**src/rtl/pwm_duty_ctrl_if.sv**
```systemverilog
// Sample/command and duty/status bundle between the loop supervisor and pwm_duty_ctrl.
interface pwm_duty_ctrl_if #(
  parameter int ADC_WIDTH = 12,
  parameter int BIT_WIDTH = 21
);
  logic                 run;
  logic [ADC_WIDTH-1:0] vref;
  logic                 sample_valid;
  logic [ADC_WIDTH-1:0] sample;
  logic [BIT_WIDTH-1:0] duty;
  logic                 enable;
  logic                 duty_valid;
  logic                 busy;
  logic                 overrun;

  modport master (
    output run, vref, sample_valid, sample,
    input  duty, enable, duty_valid, busy, overrun
  );

  modport slave (
    input  run, vref, sample_valid, sample,
    output duty, enable, duty_valid, busy, overrun
  );
endinterface

```
**src/rtl/pwm_duty_ctrl.sv**
```systemverilog
// Closed-loop PI duty generator with soft-started reference and integrator anti-windup,
// feeding the complementary PWM bridge one sample at a time.
module pwm_duty_ctrl #(
  parameter int BIT_WIDTH = 21,
  parameter int ADC_WIDTH = 12,
  parameter int FRAC_BITS = 4,
  parameter int KP        = 16,
  parameter int KI        = 2,
  parameter int DUTY_MIN  = 20,
  parameter int DUTY_MAX  = 180,
  parameter int SS_STEP   = 1
) (
  input  logic           clk,
  input  logic           rst_n,
  pwm_duty_ctrl_if.slave bus
);

  localparam int ACC_W = 40;
  localparam int ERR_W = ADC_WIDTH + 1;

  localparam logic signed [ACC_W-1:0] KP_S   = ACC_W'(KP);
  localparam logic signed [ACC_W-1:0] KI_S   = ACC_W'(KI);
  localparam logic signed [ACC_W-1:0] DMIN_S = ACC_W'(DUTY_MIN);
  localparam logic signed [ACC_W-1:0] DMAX_S = ACC_W'(DUTY_MAX);
  localparam logic signed [ACC_W-1:0] IMIN_S = ACC_W'(DUTY_MIN) <<< FRAC_BITS;
  localparam logic signed [ACC_W-1:0] IMAX_S = ACC_W'(DUTY_MAX) <<< FRAC_BITS;
  localparam logic [BIT_WIDTH-1:0]    DUTY_RST = BIT_WIDTH'(DUTY_MIN);

  typedef enum logic [1:0] {
    S_IDLE = 2'd0,
    S_ERR  = 2'd1,
    S_MULT = 2'd2,
    S_ACC  = 2'd3
  } state_e;

  state_e state_q, state_d;

  logic accept_s;
  logic drop_s;
  logic ld_err_s;
  logic ld_mult_s;
  logic ld_acc_s;
  logic busy_d;

  logic [ADC_WIDTH-1:0]      sample_q;
  logic [ADC_WIDTH-1:0]      ref_ss_q, ref_ss_d;
  logic [31:0]               ss_sum_s;
  logic signed [ERR_W-1:0]   e_q, e_d;
  logic signed [ACC_W-1:0]   e_ext_s;
  logic signed [ACC_W-1:0]   p_q, p_d;
  logic signed [ACC_W-1:0]   i_q, i_d;
  logic signed [ACC_W-1:0]   integ_q, integ_d;
  logic signed [ACC_W-1:0]   integ_sum_s;
  logic signed [ACC_W-1:0]   u_s;
  logic signed [ACC_W-1:0]   duty_c_s;
  logic [BIT_WIDTH-1:0]      duty_q, duty_d;
  logic                      enable_q;
  logic                      duty_valid_q;
  logic                      busy_q;
  logic                      overrun_q;

  // FSM state register
  always_ff @(posedge clk or negedge rst_n) begin
    if (!rst_n) begin
      state_q <= S_IDLE;
    end else begin
      state_q <= state_d;
    end
  end

  // FSM next state: fixed three-cycle pipeline, abandoned whenever run drops
  always_comb begin
    state_d = state_q;
    if (!bus.run) begin
      state_d = S_IDLE;
    end else begin
      case (state_q)
        S_IDLE: begin
          if (bus.sample_valid) begin
            state_d = S_ERR;
          end else begin
            state_d = S_IDLE;
          end
        end
        S_ERR:   state_d = S_MULT;
        S_MULT:  state_d = S_ACC;
        S_ACC:   state_d = S_IDLE;
        default: state_d = S_IDLE;
      endcase
    end
  end

  // FSM outputs: per-stage load strobes and sample accept/drop decisions
  always_comb begin
    accept_s  = 1'b0;
    drop_s    = 1'b0;
    ld_err_s  = 1'b0;
    ld_mult_s = 1'b0;
    ld_acc_s  = 1'b0;
    busy_d    = (state_d != S_IDLE);
    if (bus.run) begin
      accept_s  = (state_q == S_IDLE) && bus.sample_valid;
      drop_s    = (state_q != S_IDLE) && bus.sample_valid;
      ld_err_s  = (state_q == S_ERR);
      ld_mult_s = (state_q == S_MULT);
      ld_acc_s  = (state_q == S_ACC);
    end else begin
      accept_s  = 1'b0;
    end
  end

  // Datapath: soft-start reference, error, gains, clamped integrator and duty
  always_comb begin
    ss_sum_s = 32'(ref_ss_q) + 32'(SS_STEP);
    // Snap to vref on reaching it, and also when vref has dropped below the ramp.
    if ((ss_sum_s >= 32'(bus.vref)) || (ref_ss_q > bus.vref)) begin
      ref_ss_d = bus.vref;
    end else begin
      ref_ss_d = ADC_WIDTH'(ss_sum_s);
    end

    e_d     = $signed({1'b0, ref_ss_q}) - $signed({1'b0, sample_q});
    e_ext_s = {{(ACC_W-ERR_W){e_q[ERR_W-1]}}, e_q};
    p_d     = e_ext_s * KP_S;
    i_d     = e_ext_s * KI_S;

    integ_sum_s = integ_q + i_q;
    if (integ_sum_s < IMIN_S) begin
      integ_d = IMIN_S;
    end else if (integ_sum_s > IMAX_S) begin
      integ_d = IMAX_S;
    end else begin
      integ_d = integ_sum_s;
    end

    u_s = (p_q + integ_d) >>> FRAC_BITS;
    if (u_s < DMIN_S) begin
      duty_c_s = DMIN_S;
    end else if (u_s > DMAX_S) begin
      duty_c_s = DMAX_S;
    end else begin
      duty_c_s = u_s;
    end
    duty_d = BIT_WIDTH'(duty_c_s);
  end

  // Pipeline and output registers; run low clears the loop state on the next edge
  always_ff @(posedge clk or negedge rst_n) begin
    if (!rst_n) begin
      sample_q     <= '0;
      ref_ss_q     <= '0;
      e_q          <= '0;
      p_q          <= '0;
      i_q          <= '0;
      integ_q      <= IMIN_S;
      duty_q       <= DUTY_RST;
      enable_q     <= 1'b0;
      duty_valid_q <= 1'b0;
      busy_q       <= 1'b0;
      overrun_q    <= 1'b0;
    end else begin
      busy_q       <= busy_d;
      duty_valid_q <= ld_acc_s;
      if (!bus.run) begin
        ref_ss_q  <= '0;
        integ_q   <= IMIN_S;
        duty_q    <= DUTY_RST;
        enable_q  <= 1'b0;
        overrun_q <= 1'b0;
      end else begin
        if (accept_s) begin
          sample_q <= bus.sample;
          ref_ss_q <= ref_ss_d;
        end
        if (drop_s) begin
          overrun_q <= 1'b1;
        end
        if (ld_err_s) begin
          e_q <= e_d;
        end
        if (ld_mult_s) begin
          p_q <= p_d;
          i_q <= i_d;
        end
        if (ld_acc_s) begin
          integ_q  <= integ_d;
          duty_q   <= duty_d;
          enable_q <= 1'b1;
        end
      end
    end
  end

  assign bus.duty       = duty_q;
  assign bus.enable     = enable_q;
  assign bus.duty_valid = duty_valid_q;
  assign bus.busy       = busy_q;
  assign bus.overrun    = overrun_q;

endmodule

```
**src/flat_wrapper.sv**
```systemverilog
// flat-port wrapper written by rule: the top's interface ports become plain ports
module pwm_duty_ctrl_flat 
#(
  parameter int BIT_WIDTH = 21,
  parameter int ADC_WIDTH = 12,
  parameter int FRAC_BITS = 4,
  parameter int KP        = 16,
  parameter int KI        = 2,
  parameter int DUTY_MIN  = 20,
  parameter int DUTY_MAX  = 180,
  parameter int SS_STEP   = 1
)
  (clk, rst_n, bus_run, bus_vref, bus_sample_valid, bus_sample, bus_duty, bus_enable, bus_duty_valid, bus_busy, bus_overrun);
  pwm_duty_ctrl_if #(.ADC_WIDTH(ADC_WIDTH), .BIT_WIDTH(BIT_WIDTH)) bus_i ();
  input  logic clk;
  input  logic rst_n;
  input wire logic [$bits(bus_i.run)-1:0] bus_run;
  input wire logic [$bits(bus_i.vref)-1:0] bus_vref;
  input wire logic [$bits(bus_i.sample_valid)-1:0] bus_sample_valid;
  input wire logic [$bits(bus_i.sample)-1:0] bus_sample;
  output wire logic [$bits(bus_i.duty)-1:0] bus_duty;
  output wire logic [$bits(bus_i.enable)-1:0] bus_enable;
  output wire logic [$bits(bus_i.duty_valid)-1:0] bus_duty_valid;
  output wire logic [$bits(bus_i.busy)-1:0] bus_busy;
  output wire logic [$bits(bus_i.overrun)-1:0] bus_overrun;
  assign bus_i.run = bus_run;
  assign bus_i.vref = bus_vref;
  assign bus_i.sample_valid = bus_sample_valid;
  assign bus_i.sample = bus_sample;
  assign bus_duty = bus_i.duty;
  assign bus_enable = bus_i.enable;
  assign bus_duty_valid = bus_i.duty_valid;
  assign bus_busy = bus_i.busy;
  assign bus_overrun = bus_i.overrun;
  pwm_duty_ctrl #(.BIT_WIDTH(BIT_WIDTH), .ADC_WIDTH(ADC_WIDTH), .FRAC_BITS(FRAC_BITS), .KP(KP), .KI(KI), .DUTY_MIN(DUTY_MIN), .DUTY_MAX(DUTY_MAX), .SS_STEP(SS_STEP)) u_core (.clk(clk), .rst_n(rst_n), .bus(bus_i));
endmodule
```
**config.mk**
```make
export PLATFORM = ihp-sg13g2
export DESIGN_NAME = pwm_duty_ctrl_flat
export DESIGN_NICKNAME = d
export VERILOG_FILES = /design/src/rtl/pwm_duty_ctrl_if.sv /design/src/rtl/pwm_duty_ctrl.sv /design/src/flat_wrapper.sv
export SDC_FILE = /design/constraint.sdc
export NUM_CORES = 1
export LEC_CHECK = 0
export BUFFER_PORTS_ARGS = -buffer_cell sg13g2_buf_2
export CAP_MARGIN = 20
export CORE_MARGIN = 20
export CORE_UTILIZATION = 54
export CTS_BUF_LIST = sg13g2_buf_16
export DETAILED_ROUTE_END_ITERATION = 12
export PLACE_DENSITY_LB_ADDON = 0.05
export SYNTH_ARGS = -nofsm -noshare
export SYNTH_HDL_FRONTEND = slang
export SYNTH_SLANG_ARGS = --single-unit
```
**constraint.sdc**
```tcl
create_clock -name clk -period 6.9 [get_ports clk]
set_input_delay 1.035 -clock clk [delete_from_list [all_inputs] [get_ports clk]]
set_output_delay 1.035 -clock clk [all_outputs]
set_load 0.01 [all_outputs]
```
; ---- Yosys cells after proc, flatten, opt, wreduce, memory -nomap -nowiden
; Index checks and enable logic that the tools add are counted.
[totals]
out_inout_bits = 25
register_bits = 130
word_cells = 60
[op_classes]
add_sub_neg = 4
eq_ne = 6
order_cmp = 6
muxes = 23
n_reduce_logical = 9
[op_table]
columns = operator, count
row1 = 40-bit 2-to-1 mux, 4
row2 = 21-bit 2-to-1 mux, 4
row3 = 17-bit by 40-bit adder with 40-bit output, 1
row4 = 40-bit by 14-bit adder with 40-bit output, 1
row5 = 40-bit by 13-bit greater-than comparator with 1-bit output (second input constant), 1
row6 = 40-bit by 10-bit less-than comparator with 1-bit output (second input constant), 1
row7 = 36-bit by 9-bit greater-than comparator with 1-bit output (second input constant), 1
row8 = 36-bit by 6-bit less-than comparator with 1-bit output (second input constant), 1
row9 = 12-bit 2-to-1 mux, 3
row10 = 32-bit by 12-bit greater-or-equal comparator with 1-bit output, 1
row11 = 12-bit by 1-bit adder with 13-bit output (second input constant), 1
row12 = 12-bit by 12-bit subtractor with 13-bit output, 1
row13 = 12-bit greater-than comparator, 1
row14 = 1-bit 2-to-1 mux, 10
row15 = 2-bit case mux with 4 select lines, 1
row16 = 2-bit by 1-bit inequality test with 1-bit output (second input constant), 3
row17 = 2-bit AND reduction, 3
row18 = 2-bit equality test (second input constant), 2
row19 = 2-bit nonzero test, 2
row20 = 2-bit by 1-bit equality test with 1-bit output (second input constant), 1
row21 = 1-bit logical AND, 2
row22 = 2-bit zero test, 1
row23 = 2-bit 2-to-1 mux, 1
row24 = 1-bit logical OR, 1

; ---- Depth between registers and ports, before layout
; Gate-level depths: netlist of run 1.
[depth]
ltp_word = 10
ltp_mapped = 21
depth_no_buf = 14

; ---- Worst setup path after synthesis of run 1
; No wires, ideal clock.
[synth_timing]
path_kind = input port to flip-flop
startpoint = input bus_vref[1]
endpoint = register u_core.ref_ss_q[2]
setup_ps = 127
n_path_buf = 3
path_stages = 17
required_time_ps = 6773
arrival_time_ps = 2818
slack_ps = 3954
path_cell_list = nor2_1 a21o_1 nand3_1 nand4_1 buf_1 nand3_1 a221oi_1 nand3_1 a221oi_1 a221oi_1 buf_1 nand4_1 nand4_1 buf_1 mux2_1 nand2_1 o21ai_1
[synth_via]
elab_chain_len = 5
[synth_rtl]
columns = element, line
row1 = from (decl), flat_wrapper.sv:18  ; input wire logic [$bits(bus_i.vref)-1:0] bus_vref;
row2 = 32-bit by 12-bit greater-or-equal comparator with 1-bit output or 12-bit greater-than comparator (tied branches), pwm_duty_ctrl.sv:116  ; if ((ss_sum_s >= 32'(bus.vref)) || (ref_ss_q > bus.vref)) begin
row3 = 1-bit logical OR *, pwm_duty_ctrl.sv:116
row4 = 12-bit 2-to-1 mux *, pwm_duty_ctrl.sv:116
row5 = 12-bit 2-to-1 mux *, pwm_duty_ctrl.sv:171  ; if (accept_s) begin
row6 = 12-bit 2-to-1 mux *, pwm_duty_ctrl.sv:164  ; if (!bus.run) begin
row7 = to (signal assigned), pwm_duty_ctrl.sv:173  ; ref_ss_q <= ref_ss_d;
row8 = to (decl), pwm_duty_ctrl.sv:46  ; logic [ADC_WIDTH-1:0] ref_ss_q, ref_ss_d;
; Every way passes the cells marked *; elsewhere a longest branch is shown, timed or not. The select of a mux whose other input is x is not followed.
; A chain may end at the register's enable or synchronous reset.

; ---- Worst setup path after layout of run 1
[layout_timing]
startpoint = register u_core.i_q[2]
endpoint = register u_core.duty_q[3], in the netlist u_core.bus.duty[3]
[layout_via]
elab_chain_len = 10
[layout_rtl]
columns = element, line
row1 = from (decl), pwm_duty_ctrl.sv:51  ; logic signed [ACC_W-1:0] i_q, i_d;
row2 = from (signal assigned), pwm_duty_ctrl.sv:183  ; i_q <= i_d;
row3 = 40-bit by 14-bit adder with 40-bit output *, pwm_duty_ctrl.sv:127  ; integ_sum_s = integ_q + i_q;
row4 = 40-bit by 13-bit greater-than comparator with 1-bit output, pwm_duty_ctrl.sv:130  ; end else if (integ_sum_s > IMAX_S) begin
row5 = 40-bit 2-to-1 mux, pwm_duty_ctrl.sv:130
row6 = 40-bit 2-to-1 mux *, pwm_duty_ctrl.sv:128  ; if (integ_sum_s < IMIN_S) begin
row7 = 17-bit by 40-bit adder with 40-bit output *, pwm_duty_ctrl.sv:136  ; u_s = (p_q + integ_d) >>> FRAC_BITS;
row8 = 36-bit by 9-bit greater-than comparator with 1-bit output, pwm_duty_ctrl.sv:139  ; end else if (u_s > DMAX_S) begin
row9 = 21-bit 2-to-1 mux, pwm_duty_ctrl.sv:139
row10 = 21-bit 2-to-1 mux *, pwm_duty_ctrl.sv:137  ; if (u_s < DMIN_S) begin
row11 = 21-bit 2-to-1 mux *, pwm_duty_ctrl.sv:185  ; if (ld_acc_s) begin
row12 = 21-bit 2-to-1 mux *, pwm_duty_ctrl.sv:164
row13 = to (signal assigned), pwm_duty_ctrl.sv:187  ; duty_q <= duty_d;
row14 = to (decl), pwm_duty_ctrl.sv:56  ; logic [BIT_WIDTH-1:0] duty_q, duty_d;
; Marked as above.

==> summary.md, run 1 <==
| Metric | Value |
|---|---|
| Outcome | finished with violations |
| Failing checks | fanout limit |
| CTS Buffer Depth | 2 |
| Share of cells above drive strength 1 | 7.29% |
| Fin. max-slew vios | 0 |
| Startpoint types | flip-flop |
| Finished Core Util | 59.9% |
| Setup crit start | u_core.i_q[2] |
| Worst R2R Path Depth | 15 |
| P_leak | 568 nW |
| Antenna violations before repair | 0 |
| Gpl congestion | 0.524 |
| Area growth syn-to-layout | 6.94% |
| CTS buffer count | 17 |
| # IOs | 53 |
| Xor/xnor share of the synthesized area | 6.80% |
| Fin Clk Skew | 0.00443 ns |
| Post-synthesis sequential area ratio | 32.5% |
| Vias per std cell | 6.68 |
| Hpwl dp | 17000 um |
| Die area | 34100 sq um |
| Fin worst setup slack | 3.05 ns |
| Final #Nets | 917 |
| TNS Setup | 0 ns |
| Top FF cell, synth | dfrbpq_1 |
| Most common cell in the netlist | nand2_1 |
| GRT Residual Overflow | 0 |
| Post-synthesis simple-gate area fraction | 27.6% |
| Yosys top cell area share | 32.5% |
| CP Data Required Time | 6.97 ns |
| Mux share of post-synthesis cell area | 5.31% |
| Critical Setup Path Class | flip-flop to flip-flop |
| Cts hold-fix bufs | 0 |
| Synthesized flop and latch total | 75 |
| Post-synthesis compound-gate area fraction | 17.9% |
| Final setup viols | 0 |
| Netlist cell types | 36 |
| Power per standard cell area | 174 nW/um^2 |
| Post-cts sizing count | 0 |
| Cell count after synthesis | 858 |
| Largest net degree at the start of global routing | 17 |
| Mean Syn Cell Area | 13.2 sq um |
| TAP cells | 0 |
| Clock transition at the registers of the reported paths | 0.02 ns |
| Critical Path AT | 3.92 ns |
| PortBufs | 39 |
| Synth area leaders | dfrbpq_1, o21ai_1, nand2_1 |
| RSZ-0062 raised after global routing | false |
| Drt first-iter violations | 265 |
| Routed len/inst | 23.9 um |
| Sink Count | 75 |
| Largest family of logic cells by synthesized area | simple AND/OR/NAND/NOR gates |
| Crit path to | u_core.bus.duty[3] |
| Initial Utilization | 56.0% |
| Worst Path Max Fanout | 8 |
| Max-fanout violation count | 1 |
| Flop2flop setup slack | 3.05 ns |
| DR pass1 iterations | 5 |
| Peak Freq | 260 MHz |
| Crit end category | flip-flop |
| Final min period | 3.85 ns |
| WL Metal3 | 9340 um |
| R2R Path End | u_core.bus.duty[3] |
| DRC Markers | 0 |
| Pre-CTS WS | 3.14 ns |
| Wire length on Metal4 | 1000 um |
| Overall Power | 2.10 mW |
| Final Cycle Share | 55.8% |
| Skew-Pair Late Insertion Delay | 0.21 ns |
| Hold_ws | 0.280 ns |
| Mapped Area | 11300 sq um |
| First-pass GRT wire length | 34500 um |
| Cell accounting for the most synthesized area | dfrbpq_1 |
| Commonest cells post-synth | nand2_1, o21ai_1, dfrbpq_1, buf_1, nor2_1 |
| YS warnings | 1 |
| Worst-margin pin slew | 0.526 ns |
| Clock root buffer | buf_16 |
| H-tree levels | 4 |
| WL Metal2 | 11000 um |
| Total track usage | 8.55% |
| VDD IR max | 3910 uV |
| Die extent in y | 185 um |
| Max-slew headroom | 79.0% |
| Vias | 5957 |
| Vias in the first global route | 5776 |
| Worst r2r src | u_core.i_q[2] |
| # Post-CTS Setup Buffers | 0 |
| Antenna Cells | 0 |
| Final Hold Fails | 0 |
| Num rows | 37 |
| Die Wd | 185 um |
| Worst min-delay path class | flip-flop to flip-flop |
| CORE AREA | 20200 sq um |
| Total wire length | 21400 um |
| Max-cap violation count | 0 |
| Highest metal used | Metal5 |
| Antenna Violating Nets Remaining | 0 |
| CTS tree | done |
## metal layers
| metal | vias up | global-route usage (%) |
|---|---|---|
| Metal1 | 3049 | - |
| Metal2 | 2713 | 21.7 |
| Metal3 | 193 | 13.3 |
| Metal4 | 2 | 0.146 |
| Metal5 | - | 0 |
## worst min-delay path by stage
stage                     slack, ns  cells after the start           from       endpoint
after global placement         0.27                      2  u_core.e_q[5]  u_core.e_q[5]
after floorplan                0.26                      2  u_core.e_q[5]  u_core.e_q[5]
after global routing           0.30                      2  u_core.e_q[8]  u_core.e_q[8]
final                          0.28                      2  u_core.e_q[5]  u_core.e_q[5]
after CTS                      0.28                      2  u_core.e_q[5]  u_core.e_q[5]
after detailed placement       0.28                      2  u_core.e_q[5]  u_core.e_q[5]
## cells by family after synthesis
family / count (synthesis)
multiplexers: 33
XOR/XNOR: 53
AND/OR/NAND/NOR: 355
AO/OA/AOI/OAI: 197
buffers and inverters: 144
other: 1
flip-flops: 75
## worst max-delay path, stage by stage, from the launching register on
cell and delay [ns]:
dfrbpq_1 0.19, buf_1 0.14, or2_1 0.13, a221oi_1 0.33
a22oi_1 0.35, xor2_1 0.30, a22oi_1 0.22, nand4_1 0.36
a221oi_1 0.25, nor4_2 0.11, mux2_2 0.17, a22oi_1 0.25
a221oi_1 0.17, nor4_2 0.22, nand4_1 0.35, o21ai_1 0.17
## cells in the final DEF (no fill, tap or decap), types with 17 or more instances in the layout
master    Yosys  routed
buf_2         8      39
buf_16        1      17
nand3_1      29      29
buf_1        71      51
or2_1        17      17
xor2_1       18      18
xnor2_1      35      35
mux2_1       32      32
inv_1        53      58
nor2_1       70      70
nand2b_1     22      22
dfrbpq_1     75      75
nor3_1       29      29
a221oi_1     29      29
nand2_1      99      99
a21oi_1      42      42
nand4_1      19      19
a22oi_1      18      18
o21ai_1      95      95
## sequential cells by signal, indices dropped and copies added, names as in the netlist
register,count
u_core.ref_ss_q,12
u_core.sample_q,12
u_core.bus.duty,8
u_core.state_q,2
u_core.integ_q,11
u_core.e_q,13
u_core.bus.enable,1
u_core.bus.duty_valid,1
u_core.i_q,13
u_core.bus.busy,1
u_core.bus.overrun,1
## area by class of cell
type	instances	area (sq um)
Clock buffer	17	771
Timing Repair Buffer	90	724
Fill cell	1120	8110
Multi-Input combinational cell	638	6510
Inverter	54	296
Sequential cell	75	3670
Clock inverter	5	27.2
Tie cell	13	94.3
## through the flow
step / instance area, sq um / std cells
CTS: 12100 / 892
global route: 12100 / 892
global placement: 11300 / 870
detailed placement: 11300 / 870
finish: 12100 / 892
floorplan: 11400 / 870
## power by group
group	switching [mW]	internal (mW)
Sequential	0.0569	0.728
Combinational	0.479	0.335
Clock	0.146	0.357
Power figures use the tool's default switching activity.
==> inputs of run 2 (changes only) <==
==> constraint.sdc (replaced) <==
create_clock -name clk -period 3.6 [get_ports clk]
set_input_delay 0.54 -clock clk [delete_from_list [all_inputs] [get_ports clk]]
set_output_delay 0.54 -clock clk [all_outputs]
set_load 0.01 [all_outputs]
==> run 2 against run 1 <==
- the run still ends with fanout limit unresolved
- combinational power is 95% higher
- flip-flop and latch count did not move
- count of clock-buffer cells in the layout unchanged
- sequential power rose by 91%
- hold slack worse by 0.0018 ns
- fmax up 18%
- critical path type unchanged
- largest power group unchanged
- highest routed layer is now Metal4
==> summary.md, run 2 (synthesis results as in run 1) <==
| Metric | Value |
|---|---|
| Vias | 6043 |
| Most frequent cells in the layout | nand2_1, o21ai_1, dfrbpq_1 |
| Die extent in y | 185 um |
| Critical Path AT | 3.34 ns |
| Total track usage | 8.77% |
| Area growth syn-to-layout | 7.58% |
| Routed len/inst | 24.2 um |
| RSZ-0062 raised after global routing | false |
| CTS tree | done |
| VDD IR max | 3480 uV |
| Area after DPL | 11300 sq um |
| Cts hold-fix bufs | 0 |
| Total wire length | 21700 um |
| Setup crit start | u_core.integ_q[3] |
| Power per standard cell area | 334 nW/um^2 |
| CTS buffer count | 17 |
| Flop2flop setup slack | 0.35 ns |
| Clock root buffer | buf_16 |
| Worst min-delay path class | flip-flop to flip-flop |
| Commonest non-fill, non-tap cell in the layout | nand2_1 |
| Sink Count | 75 |
| Worst r2r src | u_core.integ_q[3] |
| DRC Markers | 0 |
| Vias in the first global route | 5867 |
| First-pass GRT wire length | 35400 um |
| Die area | 34100 sq um |
| Antenna Cells | 0 |
| Critical Setup Path Class | flip-flop to flip-flop |
| Pre-CTS WS | 0.137 ns |
| Failing checks | fanout limit |
| Final min period | 3.25 ns |
| GRT Residual Overflow | 0 |
| Hold Path Depth | 2 |
| # IOs | 53 |
| Drt first-iter violations | 381 |
| Final Hold Fails | 0 |
| Initial Utilization | 56.0% |
| Skew-Pair Late Insertion Delay | 0.21 ns |
| P_leak | 560 nW |
| Max-cap violation count | 0 |
| Final design area excluding fillers | 12200 sq um |
| Antenna Violating Nets Remaining | 0 |
| Vias per std cell | 6.71 |
| PortBufs | 39 |
| Max-slew headroom | 79.5% |
| R2R Path End | u_core.bus.duty[1] |
| Final Cycle Share | 90.3% |
| Fin worst setup slack | 0.348 ns |
| Hold Path Origin | u_core.bus.duty[3] |
| Worst Path Max Fanout | 8 |
| Crit end category | flip-flop |
| Fin Clk Skew | 0.00558 ns |
| CTS Buffer Depth | 2 |
| Startpoint types | flip-flop |
| Largest net degree at the start of global routing | 17 |
| Worst-margin pin slew | 0.513 ns |
| Gpl congestion | 0.522 |
| Final setup viols | 0 |
| Fin. max-slew vios | 0 |
| TAP cells | 0 |
| Die Wd | 185 um |
| Worst R2R Path Depth | 15 |
| CORE AREA | 20200 sq um |
| CP Data Required Time | 3.68 ns |
| Hold_ws | 0.278 ns |
| Max-fanout violation count | 1 |
| TNS Setup | 0 ns |
| # fillers | 1130 |
| Biggest regs | u_core.e_q: 13 flops, u_core.i_q: 13 flops |
| Final #Nets | 925 |
| Num rows | 37 |
| Clock transition at the registers of the reported paths | 0.02 ns |
| Share of cells above drive strength 1 | 7.44% |
| Outcome | finished with violations |
| Peak Freq | 307 MHz |
| DR pass1 iterations | 5 |
| H-tree levels | 4 |
| WHS Endpoint | u_core.bus.duty[3] |
| Antenna violations before repair | 0 |
| Hpwl dp | 17100 um |
[run 2: cell count changes in the layout (fill, tap and decap cells not counted), sizes merged]
| cell | delta |
|---|---|
| buf | +8 |
[run 2: worst max-delay path by stage]
| stage | endpoint | cells after the start |
|---|---|---|
| final | u_core.bus.duty[1] | 15 |
| after global routing | u_core.bus.duty[1] | 15 |
| after CTS | u_core.bus.duty[1] | 14 |
| after detailed placement | u_core.bus.duty[1] | 14 |
| after global placement | u_core.bus.duty[2] | 14 |
| after floorplan | u_core.bus.duty[1] | 20 |
[run 2: worst max-delay path, cell delays in order, from the launching register on]
cell and delay (ns):
dfrbpq_1 0.24, or2_1 0.22, o21ai_1 0.29, a22oi_1 0.18
xor2_1 0.33, a221oi_1 0.19, nor4_2 0.24, a221oi_1 0.13
nor4_2 0.22, mux2_2 0.18, a22oi_1 0.18, a21o_1 0.16
nor4_2 0.20, nand4_1 0.16, buf_4 0.12, o21ai_1 0.09
[run 2: where the power goes]
| group | switching, mW | internal (mW) |
|---|---|---|
| Clock | 0.288 | 0.684 |
| Sequential | 0.107 | 1.39 |
| Combinational | 0.935 | 0.654 |
[run 2: stage by stage]
| step | util, % | cells | power, mW |
|---|---|---|---|
| 6_report | 60.2 | 900 | 4.06 |
| 5_1_grt | 60.2 | 900 | 4.31 |
| 4_1_cts | 60.0 | 895 | 4.05 |
| 3_5_place_dp | 56.0 | 873 | 3.07 |
| 3_3_place_gp | 56.0 | 873 | 3.01 |
| 2_1_floorplan | - | 870 | 2.82 |
[run 2: final cells by class]
class | instances | area, sq um | share of cell area (%)
Timing Repair Buffer | 98 | 797 | 6.54
Multi-Input combinational cell | 638 | 6510 | 53.5
Inverter | 54 | 296 | 2.43
Clock inverter | 5 | 27.2 | 0.224
Clock buffer | 17 | 771 | 6.33
Tie cell | 13 | 94.3 | 0.775
Sequential cell | 75 | 3670 | 30.2
[run 2: metal layers]
| layer | global-route usage [%] | vias up | wire length, um |
|---|---|---|---|
| Metal1 | - | 3066 | - |
| Metal2 | 22.3 | 2757 | 11300 |
| Metal3 | 13.4 | 220 | 9330 |
| Metal4 | 0.518 | 0 | 1100 |
| Metal5 | 0 | - | 0 |
[run 2: timing repair]
action,CTS,global route
resized for setup,0,0
endpoints found under the setup margin,0,5
setup buffers,0,5
==> inputs of run 3 (changes only) <==
--- a/config.mk
+++ b/config.mk
@@ -7,8 +7,10 @@
 export LEC_CHECK = 0
 export BUFFER_PORTS_ARGS = -buffer_cell sg13g2_buf_2
 export CAP_MARGIN = 20
+export CELL_PAD_IN_SITES_DETAIL_PLACEMENT = 1
+export CELL_PAD_IN_SITES_GLOBAL_PLACEMENT = 2
 export CORE_MARGIN = 20
-export CORE_UTILIZATION = 54
+export CORE_UTILIZATION = 38
 export CTS_BUF_LIST = sg13g2_buf_16
 export DETAILED_ROUTE_END_ITERATION = 12
 export PLACE_DENSITY_LB_ADDON = 0.05
==> run 3 against run 2 <==
- the run still ends with fanout limit unresolved
- fmax down 2.0%
- register-to-register slack worse by 0.07 ns
- first-iteration DRC count down 17%
- critical path depth unchanged
- setup slack worse by 0.067 ns
- hold slack better by 0.0032 ns
- clock skew up 0.0051 ns
- clock power up 0.5%
- design area about the same
- count of clock-buffer cells in the layout unchanged
- critical endpoint is now u_core.bus.duty[3]
==> summary.md, run 3 (synthesis results as in run 1) <==
| Metric | Value |
|---|---|
| Final Hold Fails | 0 |
| Clock transition at the registers of the reported paths | 0.02 ns |
| Largest net degree at the start of global routing | 17 |
| Clock root buffer | buf_16 |
| Share of cells above drive strength 1 | 7.55% |
| GRT Residual Overflow | 0 |
| Total track usage | 7.60% |
| DR pass1 iterations | 4 |
| Final #Nets | 926 |
| Skew-Pair Late Insertion Delay | 0.22 ns |
| Most frequent cells in the layout | nand2_1, o21ai_1, dfrbpq_1 |
| Vias | 5953 |
| CTS buffer count | 17 |
| TNS Setup | 0 ns |
| Fin. max-slew vios | 0 |
| CTS Buffer Depth | 2 |
| Antenna Cells | 0 |
| Die area | 45200 sq um |
| Critical Path AT | 3.40 ns |
| # fillers | 2112 |
| Antenna violations before repair | 0 |
| Worst min-delay path class | flip-flop to flip-flop |
| Failing checks | fanout limit |
| Die Wd | 213 um |
| WL Metal2 | 14200 um |
| Num rows | 44 |
| Vias per std cell | 6.61 |
| CTS tree | done |
| Startpoint types | flip-flop |
| H-tree levels | 4 |
| VDD IR max | 6140 uV |
| Initial Utilization | 39.5% |
| Worst-margin pin slew | 0.724 ns |
| Outcome | finished with violations |
| Peak Freq | 301 MHz |
| Routed len/inst | 28.1 um |
| TAP cells | 0 |
| RSZ-0062 raised after global routing | false |
| Biggest regs | u_core.e_q: 13 flops, u_core.i_q: 13 flops |
| Drt first-iter violations | 318 |
| Commonest non-fill, non-tap cell in the layout | nand2_1 |
| Gpl congestion | 0.510 |
| Wire length on Metal4 | 522 um |
| First-pass GRT wire length | 40100 um |
| Hpwl dp | 20300 um |
| CP Data Required Time | 3.68 ns |
| Critical Setup Path Class | flip-flop to flip-flop |
| Finished Core Util | 42.5% |
| Max-cap violation count | 0 |
| Die extent in y | 213 um |
| Crit end category | flip-flop |
| Final min period | 3.32 ns |
| PortBufs | 39 |
| Power per standard cell area | 338 nW/um^2 |
| Area growth syn-to-layout | 7.62% |
| Post-cts sizing count | 0 |
| Area of the multi-input gates | 6510 sq um |
| Final Cycle Share | 92.2% |
| Max-fanout violation count | 1 |
| Max-slew headroom | 71.1% |
| DRC Markers | 0 |
| Worst Path Max Fanout | 8 |
| P_leak | 997 nW |
| Reg area | 3670 sq um |
| Sink Count | 75 |
| # IOs | 53 |
| Vias in the first global route | 6175 |
| Antenna Violating Nets Remaining | 0 |
| Fin Clk Skew | 0.0106 ns |
| Total wire length | 25300 um |
| Final setup viols | 0 |
| WL Metal3 | 10600 um |
| CORE AREA | 28700 sq um |
-- run 3: cell count changes in the layout (fill, tap and decap cells not counted) --
cell   change
buf_2      +2
buf_4      -1
-- run 3: critical path: stages (launching register included) --
cell and delay [ns]:
dfrbpq_1 0.24, or2_1 0.13, a221oi_1 0.37, a22oi_1 0.20, xor2_1 0.30, a221oi_1 0.19
nor4_2 0.24, a221oi_1 0.14, nor4_2 0.22, mux2_2 0.18, a22oi_1 0.18, a21o_1 0.17
nor4_2 0.22, nand4_1 0.19, buf_4 0.13, o21ai_1 0.09
-- run 3: routing by layer --
| layer | up-vias | part of all wire [%] | GRT usage [%] |
|---|---|---|---|
| Metal5 | - | 0 | 0 |
| Metal4 | 0 | 2.1 | 0.0493 |
| Metal3 | 90 | 42 | 11.3 |
| Metal2 | 2798 | 56 | 20.0 |
| Metal1 | 3065 | - | - |
-- run 3: path summary, 6_finish.rpt --
kind	slack [ns]	endpoint	from	depth (start not counted)
worst max-delay path	0.28	u_core.bus.duty[3]	u_core.integ_q[2]	15
worst min-delay path	0.28	u_core.e_q[11]	u_core.e_q[11]	2
max in group asynchronous	2.29	u_core.e_q[0]	rst_n	4
worst min register to register	0.28	u_core.e_q[11]	u_core.e_q[11]	2
min in group asynchronous	0.56	u_core.bus.duty_valid	rst_n	1
worst max register to register	0.28	u_core.bus.duty[3]	u_core.integ_q[2]	15
-- run 3: cell type report --
class	instances	share of cell area (%)
Clock buffer	17	6.33
Timing Repair Buffer	99	6.57
Sequential cell	75	30.2
Inverter	54	2.43
Tie cell	13	0.775
Clock inverter	5	0.224
Multi-Input combinational cell	638	53.5
-- run 3: repair_timing --
| action | 4_1_cts | 5_1_grt |
|---|---|---|
| setup buffers | 0 | 3 |
| endpoints found under the setup margin | 0 | 5 |
| hold buffers | 0 | 0 |
-- run 3: report_power, final --
group | internal (mW) | total [mW] | switching (mW)
logic | 0.657 | 1.63 | 0.976
clock network | 0.684 | 0.978 | 0.293
registers | 1.39 | 1.51 | 0.115
-- run 3: per-stage QoR --
stage                     power [mW]  setup WS [ns]  hold slack [ns]  cells  instance area (sq um)
after global routing            4.38         0.0471            0.282    901                  12200
after CTS                       4.13         0.0393            0.283    898                  12100
after detailed placement        3.13         0.0404            0.279    876                  11300
after floorplan                 2.82          0.842            0.262    870                  11400
final                           4.12          0.281            0.281    901                  12200
after global placement          3.08          0.258            0.271    876                  11300
